**config.mk**
```make
export PLATFORM = asap7
export DESIGN_NAME = quadratic_datapath
export DESIGN_NICKNAME = d
export VERILOG_FILES = /design/src/rtl/quadratic_datapath.sv
export SDC_FILE = /design/constraint.sdc
export NUM_CORES = 1
export LEC_CHECK = 0
export BUFFER_PORTS_ARGS = -buffer_cell BUFx2_ASAP7_75t_R
export CORE_MARGIN = 1
export CORE_UTILIZATION = 40
export CORNER = WC
export CTS_BUF_LIST = BUFx4_ASAP7_75t_R
export CTS_CLUSTER_SIZE = 16
export DETAILED_ROUTE_END_ITERATION = 10
export SETUP_SLACK_MARGIN = 30.0
export SLEW_MARGIN = 5
export SYNTH_ARGS = -nofsm -noshare
export SYNTH_HDL_FRONTEND = slang
export SYNTH_SLANG_ARGS = --single-unit
```
**constraint.sdc**
```tcl
# times in ps, capacitances in fF
create_clock -name clk -period 3170 [get_ports clk]
set_input_delay 0 -clock clk [delete_from_list [all_inputs] [get_ports clk]]
set_output_delay 0 -clock clk [all_outputs]
set_load 3 [all_outputs]
```
**src/rtl/quadratic_datapath.sv**
```systemverilog
// quadratic_datapath: three-stage elastic valid/ready pipeline computing y = A*x^2 + C mod 2^WIDTH_DATA.
// Define QUADRATIC_LINEAR_TERM_EN to add the B*x term (same latency and handshake).
module quadratic_datapath #(
  parameter int unsigned WIDTH_DATA = 16,
  parameter logic [WIDTH_DATA-1:0] A = WIDTH_DATA'(101),
  parameter logic [WIDTH_DATA-1:0] B = WIDTH_DATA'(59),
  parameter logic [WIDTH_DATA-1:0] C = WIDTH_DATA'(76)
) (
  input  logic                  clk,
  input  logic                  rst,
  input  logic [WIDTH_DATA-1:0] i_x,
  input  logic                  i_valid_in,
  output logic                  i_ready_out,
  output logic [WIDTH_DATA-1:0] o_y,
  output logic                  o_valid_out,
  input  logic                  o_ready_in
);

  logic                  r_v1, r_v2, r_v3;
  logic [WIDTH_DATA-1:0] r_x1, r_xx2, r_y3;
  logic                  w_ld1, w_ld2, w_ld3;
  logic [WIDTH_DATA-1:0] w_xx, w_y;

  // A stage may load when it is empty or its content leaves this cycle.
  assign w_ld3       = !r_v3 || o_ready_in;
  assign w_ld2       = !r_v2 || w_ld3;
  assign w_ld1       = !r_v1 || w_ld2;
  assign i_ready_out = rst && w_ld1;

  assign w_xx = r_x1 * r_x1;

`ifdef QUADRATIC_LINEAR_TERM_EN
  logic [WIDTH_DATA-1:0] r_x2;
  logic [WIDTH_DATA-1:0] w_bx;

  assign w_bx = B * r_x2;
  assign w_y  = A * r_xx2 + w_bx + C;
`else
  assign w_y  = A * r_xx2 + C;

  // B has no effect without the linear term; this block generates nothing.
  if (B != {WIDTH_DATA{1'b0}}) begin : g_b_ignored
  end
`endif

  // Valid bits and the output register; reset discards everything in flight.
  always_ff @(posedge clk or negedge rst) begin
    if (!rst) begin
      r_v1 <= 1'b0;
      r_v2 <= 1'b0;
      r_v3 <= 1'b0;
      r_y3 <= {WIDTH_DATA{1'b0}};
    end else begin
      if (w_ld1) begin
        r_v1 <= i_valid_in;
      end
      if (w_ld2) begin
        r_v2 <= r_v1;
      end
      if (w_ld3) begin
        r_v3 <= r_v2;
        if (r_v2) begin
          r_y3 <= w_y;
        end
      end
    end
  end

  // Operand and square registers only move with a valid item.
  always_ff @(posedge clk) begin
    if (w_ld1 && i_valid_in) begin
      r_x1 <= i_x;
    end
    if (w_ld2 && r_v1) begin
      r_xx2 <= w_xx;
`ifdef QUADRATIC_LINEAR_TERM_EN
      r_x2  <= r_x1;
`endif
    end
  end

  assign o_y         = r_y3;
  assign o_valid_out = r_v3;

endmodule

```
-- Word level (Yosys, flattened, before mapping)
Cells that the tools add are included.
- flip-flop bits (word level): 51
- input bits: 20
- output and inout port bits: 18
- word-level logic and storage cells: 19
- add/subtract/negate cells: 1
- multiply operators: 2
- reduce and logical (&&, ||, !) cells: 10
- operators by type and width (kind ; number):
    $add A16 B7 Y16 const B ; 1
    $mul A16 B16 Y16 ; 1
    $mul A7 B16 Y16 const A ; 1
    $logic_and A1 B1 Y1 ; 3
    $logic_not A1 Y1 ; 3
    $logic_or A1 B1 Y1 ; 3
    $reduce_and A2 Y1 ; 1

-- Logic depth before layout (Yosys ltp)
Gate-level depths: netlist of the first run.
- depth in word-level cells: 5
- mapped depth: 26
- mapped depth without buffers: 22

-- Least setup slack after synthesis of the first run
OpenSTA, ideal clock, no wires.
- path kind: register to register
- start: reg r_x1[0]
- end: reg r_xx2[15]
- library setup time: 28.9 ps
- arrival: 1174.5 ps
- required time: 3141.1 ps
- slack: 1966.6 ps
- cell stages (with the launch flop): 23
- buffers on the path: 3
- clock period less this slack: 1203.4 ps
- cells stage by stage: DFFHQNx1 -> BUFx2 -> BUFx2 -> BUFx2 -> OR2x2 -> FAx1 -> FAx1 -> INVx1 -> NAND2x1 -> FAx1 -> FAx1 -> INVx1 -> FAx1 -> INVx1 -> FAx1 -> MAJx2 -> MAJx2 -> MAJx2 -> MAJx2 -> MAJx2 -> MAJx2 -> XNOR2x1 -> AO21x1
- cells in the longest elaborated chain, start to end: 1
- RTL lines (item ; RTL line ; RTL):
    start, declared ; 20 ; logic [WIDTH_DATA-1:0] r_x1, r_xx2, r_y3;
    start signal, assigned ; 72 ; r_x1 <= i_x;
    $mul A16 B16 Y16 ; 30 ; assign w_xx = r_x1 * r_x1;
    end signal, assigned ; 75 ; r_xx2 <= w_xx;
    end, declared ; 20 ;
No other way between the ends.
A chain may end at the register's enable or synchronous reset.

-- Final worst setup path of the first run
- start: reg r_x1[5]
- end: reg r_xx2[15]
The elaborated chain is that of the path after synthesis.

==> flow_summary.yaml, run 1 <==
outcome:
  status: "finished clean"
clock_network:
  cts_setup_buffers: 0
  cts.clk_slew.worst_paths_ps: 43
  cts_buffers: 5
  root_buffer: "BUFx4"
  cts_tree: "done"
  clk_latency_ps: 87
  cts.sinks: 48
  htree_levels: 2
  clock_path_buffers: 2
sta:
  rsz0062_at_grt: "no"
  finalCritPeriodShare_pct: 39.4
  fin_crit_ps: 1250
  finalMaxSlewViolations: 0
  max_freq_mhz: 800
  setup_ws_ps: 1920
  hold_viol: 0
  finalSetupViolCount: 0
  setup_tns_ps: 0
  tightest_slew_ps: 243
  maxSlewHeadroom_pct: 24.1
  finClkSkew_ps: 6.65
run:
  cap_violations: 0
synthesis:
  yosysTopAreaCellShare_pct: 15.2
  ys_seq_area_share_pct: 17.8
  synth_common_cells: "INVx1 (111), XNOR2x2 (80), NOR2x1 (68)"
  netlist_area_um2: 87.3
  yosysMostFrequentCell: "INVx1"
  synth-main-ff-cell: "DFFHQNx1"
  postSynthAreaPerCell_um2: 0.124
  synth_area_leader_cell: "FAx1"
  ys_ff_latch: 48
  ys.warnings.count: 1
  synthTopCellsByArea: "FAx1 (15%), XNOR2x2 (15%), DFFHQNx1 (10%), DFFASRHQNx1 (7.8%), XOR2x2 (7.0%)"
  async_reset_ff_share_pct: 37.5
  syn-instance-count: 707
  ys_types: 34
setup_path:
  crit_family: "adder cells"
  crit_slowest_cell: "DFFHQNx1"
  max_stage_delay_ps: 176
  path_common_cell: "FAx1"
  start_kind: "flop"
  r2r_start: "r_x1[5]$_DFFE_PP_"
  crit_chain: "NOR2x1, INVx1, FAx1, INVx1, FAx1, FAx1, FAx1, INVx1, FAx1, FAx1, XNOR2x2, XNOR2x2, XNOR2x2, XNOR2x2, XNOR2x2, XNOR2x1, AO21x1"
  crit_start: "r_x1[5]$_DFFE_PP_"
  required_ps: 3235
  endpoint_kind: "flop"
  worstPathMaxFanout: 14
  critical_path_class: "flop to flop"
  arrival_ps: 1315
  worst-path-buf-inv: 3
die:
  io_pins: 38
  initial_utilization_pct: 40.6
  die_area_um2: 281
  dieWidth_um: 16.8
  die_height_um: 16.8
  fp-row-count: 54
  core_um2: 215
cells_and_area:
  post-route-util_pct: 44.5
  regArea_um2: 15.6
  nNetsFinal: 868
  diodes: 0
  area_growth_pct: 9.45
  multi_input_area_um2: 63.7
  fillers: 1082
  drive_above_1_share_pct: 43.8
  layout.cells.non_filler: 892
route:
  dr.pass1.iters: 2
  drc_errors: 0
  vias: 5387
  viasPerCell: 6.04
  wl_per_cell_um: 1.51
  wirelength_um: 1350
  ant_nets: 0
  drt_iter0_drc: 153
grt:
  grt-ovfl-total: 0
  grt_pass1_wl_um: 2370
  grt_use_total_pct: 6.19
  grt_start_max_net_pins: 31
  grt_pass1_vias: 5338
placed_design:
  placed_cells: 830
  place_congestion: 0.520
  dpl_worst_slack_ps: 1907
  port_buffers: 35
  dp_hpwl_um: 1100
worst_hold_path:
  min_path_type: "input port to flop"
  hp-start: "o_ready_in"
## sequential cells by signal, indices dropped and copies added, names as in the netlist
name / cells
o_valid_out: 1
o_y: 15
r_v1: 1
r_v2: 1
r_x1: 15
r_xx2: 15
## worst reg2reg max path: stages (launching register included)
cell	delay [ps]
DFFHQNx1	176
NOR2x1	79
INVx1	40
FAx1	73
INVx1	33
FAx1	95
FAx1	118
FAx1	94
INVx1	33
FAx1	103
FAx1	63
XNOR2x2	70
XNOR2x2	42
XNOR2x2	45
XNOR2x2	54
XNOR2x2	48
XNOR2x1	35
AO21x1	31
## metal layers
layer  vias to the layer above  GRT usage, %  part of all wire [%]  wire length, um
M5                           0         0.980                   1.5               20
M1                        2162             -                     -                -
M2                        3052          14.1                    41              551
M4                          28          1.45                   5.0               67
M6                           0             0                     0                0
M3                         145          13.3                    53              707
M7                           -             0                     0                0
## area by class of cell
| class | count | share of cell area, % |
|---|---|---|
| Inverter | 111 | 5.08 |
| Clock buffer | 5 | 0.534 |
| Tap cell | 108 | 3.29 |
| Clock inverter | 3 | 0.244 |
| Multi-Input combinational cell | 505 | 66.6 |
| Tie cell | 19 | 0.869 |
| Timing Repair Buffer | 93 | 7.09 |
| Sequential cell | 48 | 16.3 |
## worst paths after layout
check | slack (ps) | depth (start not counted) | endpoint
setup / recovery | 1920 | 17 | r_xx2[15]$_DFFE_PP_
hold / removal | 11 | 5 | r_v2$_DFFE_PN0P_
setup reg to reg | 1920 | 17 | r_xx2[15]$_DFFE_PP_
hold reg to reg | 102 | 2 | o_y[6]$_DFFE_PN0P_
max in group asynchronous | 3107 | 5 | r_v1$_DFFE_PN0P_
min in group asynchronous | 22 | 5 | o_y[13]$_DFFE_PN0P_
## cells by family (layout without fill, tap and decap cells)
kind of cell | Yosys count | after routing | share of synthesized area [%]
simple gates | 183 | 183 | 18.6
buf+inv | 152 | 212 | 9.18
xor+xnor | 119 | 119 | 21.9
compound gates | 106 | 106 | 12.4
fa+ha+maj | 97 | 97 | 20.0
flops | 48 | 48 | 17.8
other cells | 2 | 19 | 0.100
## layout by cell type (no fill, tap or decap), types with 2 or more instances in the layout
master	synthesis	layout
XOR2x2	38	38
NOR3x1	2	2
XNOR2x2	80	80
AO32x1	2	2
INVx1	111	111
AO22x1	3	3
OR2x2	14	14
TIEHIx1	1	18
AND3x1	9	9
NOR2x1	68	68
AOI21x1	6	6
OR3x1	16	16
AO21x1	50	50
BUFx4	0	5
FAx1	65	65
AND2x2	41	41
OAI21x1	3	3
BUFx2	37	93
NAND2x1	30	30
DFFASRHQNx1	18	18
DFFHQNx1	30	30
AO221x1	2	2
OA211x2	7	7
OA21x2	29	29
AOI211x1	2	2
MAJx2	32	32
## metrics by stage
| stage | area, um^2 | hold slack [ps] |
|---|---|---|
| final | 95.6 | 11.5 |
| after global routing | 95.6 | 7.97 |
| after CTS | 95.6 | 9.56 |
| after detailed placement | 90.9 | 26.4 |
| after global placement | 90.9 | 24.3 |
| after floorplan | 88.1 | -28.2 |
## repair_timing
action,in CTS,in global routing
hold buffers,54,0
resized for setup,0,0
hold endpoints to repair,37,0
Power of run 1 is left out: the tool's default activity adds up to more than one toggle a clock period on the data nets, which glitch-free logic cannot reach.
==> run 2: changes to the inputs <==
ABC_AREA = 1   (was unset)
clock period = 1110 ps   (was 3170 ps; I/O delays follow)
==> flow_summary.yaml, run 2 <==
outcome:
  status: "complete, but fails checks"
  violations: "setup timing"
clock_network:
  clock_path_buffers: 2
  cts.clk_slew.worst_paths_ps: 46
  cts_buffers: 5
  cts.sinks: 49
  cts_tree: "done"
  htree_levels: 2
  root_buffer: "BUFx4"
  clk_latency_ps: 89
die:
  initial_utilization_pct: 40.8
  core_um2: 231
  die_height_um: 17.4
  die_area_um2: 301
  io_pins: 38
  dieWidth_um: 17.4
  fp-row-count: 56
sta:
  setup_ws_ps: -5.10
  finalCritPeriodShare_pct: 100
  finClkSkew_ps: 7.69
  finalSetupViolCount: 1
  hold_viol: 0
  max_freq_mhz: 897
  fin_crit_ps: 1115
  finalMaxSlewViolations: 0
  maxSlewHeadroom_pct: 28.0
  tightest_slew_ps: 230
  timing.hold.ws_ps: 11.7
  rsz0062_at_grt: "yes"
placed_design:
  port_buffers: 36
  dp_hpwl_um: 1400
  place_congestion: 0.568
setup_path:
  crit_chain: "BUFx6f, FAx1, INVx1, FAx1, FAx1, FAx1, INVx1, FAx1, FAx1, XOR2x2, AND2x2, AND2x2, AO21x1, INVx1, NAND3x1, NAND2x1, XOR2x1, OAI21x1"
  start_kind: "flop"
  required_ps: 1175
  endpoint_kind: "flop"
  ff2ff_setup_slack_ps: -5
  critical_path_class: "flop to flop"
  max_stage_delay_ps: 110
  worstPathMaxFanout: 5
  crit_slowest_cell: "DFFHQNx1"
  arrival_ps: 1180
  path_common_cell: "FAx1"
cells_and_area:
  largest_reg_flops: 16
  final_cell_mix: "BUFx2 (149), INVx1 (143), NOR2x1 (97)"
  diodes: 0
  nNetsFinal: 1020
  post-route-util_pct: 46.7
  layout_commonest_cell: "BUFx2"
  area_growth_pct: 14.3
  drive_above_1_share_pct: 38.9
  top_register: "r_x1"
grt:
  grt_use_total_pct: 6.84
  grt-ovfl-total: 0
  grt_pass1_vias: 5935
  grt_pass1_wl_um: 2720
  grt_start_max_net_pins: 23
synthesis:
  ys_types: 39
  yosysTopAreaCellShare_pct: 14.8
  ys.warnings.count: 1
  synth-compound-area-share_pct: 15.6
  ys_seq_area_share_pct: 16.8
  ys_ff_latch: 49
  netlist_area_um2: 94.4
  synth-main-ff-cell: "DFFHQNx1"
  synth_comb_area_leader: "simple AND/OR/NAND/NOR gates"
  synthTopCellsByArea: "XOR2x2 (15%), FAx1 (14%), DFFHQNx1 (9.6%), NOR2x1 (9.5%), DFFASRHQNx1 (7.2%)"
  async_reset_ff_share_pct: 36.7
  synth_common_cells: "INVx1 (148), NOR2x1 (102), XOR2x2 (87)"
  yosys.area_share.simple_pct: 22.7
  synth_area_leader_cell: "XOR2x2"
  synth-adder-area-share_pct: 14.8
  synth_xor_area_share_pct: 19.1
  yosysMostFrequentCell: "INVx1"
  postSynthAreaPerCell_um2: 0.120
  syn-instance-count: 789
route:
  wl_per_cell_um: 1.54
  routed-wl-m3_um: 828
  drt_iter0_drc: 132
  ant_nets: 0
  dr.pass1.iters: 3
  wl_m2_um: 653
  wirelength_um: 1610
  vias: 6182
  viasPerCell: 5.90
  drc_errors: 0
  wl_m4_um: 104
run:
  cap_violations: 0
worst_hold_path:
  min_path_type: "input port to flop"
[run 2: cell count changes after synthesis, sizes merged, moves of 8 or more]
cell / delta
OR3: -10
OAI21: +21
AND2: -8
AND3: +13
AOI21: +12
INV: +40
OR2: -11
MAJ: -27
NAND2: +16
XNOR2: -61
NOR2: +41
XOR2: +54
[run 2: per-layer routing]
metal / GRT usage [%] / share of wire, %
M7: 0 / 0
M6: 0 / 0
M5: 1.18 / 1.5
M4: 1.47 / 6.5
M3: 14.4 / 51
M2: 16.1 / 41
[run 2: worst max-delay path, delay by kind of cell, from the launching register on]
family | cells | cell delay, ps
adder cells (fa/ha/maj) | 6 | 581
buffers and inverters | 4 | 134
flip-flops | 1 | 110
XOR/XNOR | 2 | 109
AND/OR/NAND/NOR | 4 | 103
AO/OA/AOI/OAI | 2 | 53
[run 2: metrics by stage]
stage | cells | setup TNS (ps) | setup WS, ps | area, um^2
6_report | 1048 | -5.10 | -5.10 | 108
5_1_grt | 1048 | -64.6 | -50.8 | 108
4_1_cts | 1041 | -10.6 | -10.6 | 107
3_5_place_dp | 969 | -49.8 | -47.6 | 102
3_3_place_gp | 969 | -28.6 | -28.6 | 102
2_1_floorplan | 806 | 0 | 12.8 | 95.6
[run 2: area by class of cell]
type,instances,area [um^2]
clock buffers,6,0.612
clock inverters,2,0.175
fillers,1259,123
inverters,151,6.72
multi-input cells,549,68.4
flip-flops and latches,49,15.9
well taps,112,3.27
tie cells,19,0.831
repair buffers,160,12.0
[run 2: timing repair]
item,CTS,global route
pin swaps,7,7
setup buffers,6,7
endpoints found under the hold margin,37,0
resized for setup,3,4
hold buffers,58,0
endpoints found under the setup margin,3,5
[run 2: logic make-up (layout without fill, tap and decap cells)]
| kind of cell | Yosys count | after routing |
|---|---|---|
| AO/OA/AOI/OAI | 138 | 138 |
| XOR/XNOR | 112 | 112 |
| adder cells (fa/ha/maj) | 70 | 70 |
| buffers and inverters | 189 | 319 |
| flip-flops | 49 | 49 |
| other | 2 | 19 |
| AND/OR/NAND/NOR | 229 | 229 |
[run 2: final timing paths]
kind                                     startpoint  depth (start not counted)                       to
worst max-delay path              r_x1[7]$_DFFE_PP_                         18      r_xx2[15]$_DFFE_PP_
worst min-delay path                     o_ready_in                          6  o_valid_out$_DFFE_PN0P_
worst max register to register    r_x1[7]$_DFFE_PP_                         18      r_xx2[15]$_DFFE_PP_
worst min register to register  o_y[14]$_DFFE_PN0P_                          1      o_y[14]$_DFFE_PN0P_
max in group asynchronous                       rst                          5       o_y[4]$_DFFE_PN0P_
min in group asynchronous                       rst                          5      o_y[12]$_DFFE_PN0P_
Power of run 2 is left out for the same reason.
==> run 3: changes to the inputs <==
CORE_UTILIZATION = 45   (was 40)
PLACE_DENSITY = 0.66   (was unset)
==> flow_summary.yaml, run 3 (synthesis results as in run 2) <==
route:
  wirelength_um: 1620
  ant_nets: 0
  dr.pass1.iters: 3
  wl_m4_um: 117
  wl_per_cell_um: 1.56
  vias: 6251
  routed-wl-m3_um: 828
  drt_iter0_drc: 86
  wl_m2_um: 656
  drc_errors: 0
  viasPerCell: 6.01
cells_and_area:
  largest_reg_flops: 16
  final_cell_mix: "BUFx2 (141), INVx1 (140), NOR2x1 (95)"
  diodes: 0
  drive_above_1_share_pct: 39.2
  regArea_um2: 15.9
  layout_commonest_cell: "BUFx2"
  top_register: "r_x1"
  area_growth_pct: 14.6
  multi_input_area_um2: 68.5
  final_cell_area_um2: 108
  layout.cells.non_filler: 1040
  fillers: 1106
  nNetsFinal: 1018
grt:
  grt_use_total_pct: 7.61
  grt_pass1_vias: 5928
  grt_pass1_wl_um: 2700
  grt-ovfl-total: 0
  grt_start_max_net_pins: 23
sta:
  fin_crit_ps: 1103
  maxSlewHeadroom_pct: 10.6
  hold_viol: 0
  setup_ws_ps: 6.67
  tightest_slew_ps: 286
  finClkSkew_ps: 6.49
  finalMaxSlewViolations: 0
  finalSetupViolCount: 0
  rsz0062_at_grt: "yes"
  finalCritPeriodShare_pct: 99.4
  max_freq_mhz: 906
setup_path:
  critical_path_class: "flop to flop"
  endpoint_kind: "flop"
  worstPathMaxFanout: 3
  start_kind: "flop"
  required_ps: 1174
  arrival_ps: 1168
placed_design:
  dpl_cell_area_um2: 101
  port_buffers: 36
  placed_cells: 954
  dp_hpwl_um: 1350
  place_congestion: 0.594
  dpl_worst_slack_ps: -64.1
die:
  die_area_um2: 272
  io_pins: 38
  dieWidth_um: 16.5
  die_height_um: 16.5
  fp-row-count: 53
  core_um2: 206
  initial_utilization_pct: 45.7
clock_network:
  cts.clk_slew.worst_paths_ps: 45
  clk_latency_ps: 87
  htree_levels: 2
  cts_buffers: 5
  clock_path_buffers: 2
  cts_tree: "done"
  root_buffer: "BUFx4"
  cts.sinks: 49
run:
  cap_violations: 0
outcome:
  status: "finished clean"
worst_hold_path:
  min_path_type: "input port to flop"
## run 3: cell types whose count changed in the layout (fill, tap and decap cells not counted), moves of 2 or more
cell,delta
BUFx4f,+2
INVx1,-3
INVx2,+3
NOR2x2,+2
BUFx6f,+6
BUFx3,-2
BUFx2,-8
NOR2x1,-2
## run 3: final timing paths
kind | from | endpoint | slack, ps | cells after the start
min in group asynchronous | rst | o_y[14]$_DFFE_PN0P_ | 15 | 5
worst min register to register | o_y[4]$_DFFE_PN0P_ | o_y[4]$_DFFE_PN0P_ | 81 | 1
max in group asynchronous | rst | r_v1$_DFFE_PN0P_ | 1052 | 5
worst min-delay path | o_ready_in | o_valid_out$_DFFE_PN0P_ | 14 | 6
worst max-delay path | r_x1[5]$_DFFE_PP_ | r_xx2[15]$_DFFE_PP_ | 7 | 20
worst max register to register | r_x1[5]$_DFFE_PP_ | r_xx2[15]$_DFFE_PP_ | 7 | 20
## run 3: area by class of cell
cell class	count	share of cell area, %
clock buffer	5	0.472
clock inverter	3	0.243
inverter	151	6.26
multi-input combinational	549	63.3
sequential	49	14.7
tap	106	2.86
tie	19	0.768
timing repair buffer	158	11.4
## run 3: per-layer routing
metal | share of wire [%] | track usage (%)
M2 | 40 | 18.4
M3 | 51 | 15.8
M4 | 7.2 | 1.29
M5 | 1.3 | 1.30
M6 | 0 | 0
M7 | 0 | 0
## run 3: worst max-delay path, stage by stage (launching register included)
cell and delay [ps]:
DFFHQNx1 98, BUFx2 44, INVx1 20, NAND2x1 21, FAx1 54, INVx1 41, FAx1 102, FAx1 104
FAx1 79, INVx1 31, FAx1 90, FAx1 108, XOR2x2 69, AND2x2 32, AND2x2 28, AO21x1 34
INVx1 20, NAND3x1 22, NAND2x1 21, XOR2x1 40, OAI21x1 19
## run 3: stage by stage
stage,setup TNS (ps),util [%],hold WS [ps]
detailed placement,-66.4,49.0,21.0
CTS,-4.41,51.6,10.0
finish,0,52.4,13.9
global route,-66.7,52.4,10.4
floorplan,0,-,-28.2
global placement,-51.4,49.0,20.6
## run 3: what timing repair did
item                                    in CTS  in global routing
endpoints found under the setup margin       3                  5
setup buffers                                6                 14
gates cloned                                 0                  0
resized for setup                            1                 16
hold buffers                                58                  0
pin swaps                                    5                 26
hold endpoints to repair                    37                  0
Power of run 3 is left out for the same reason.
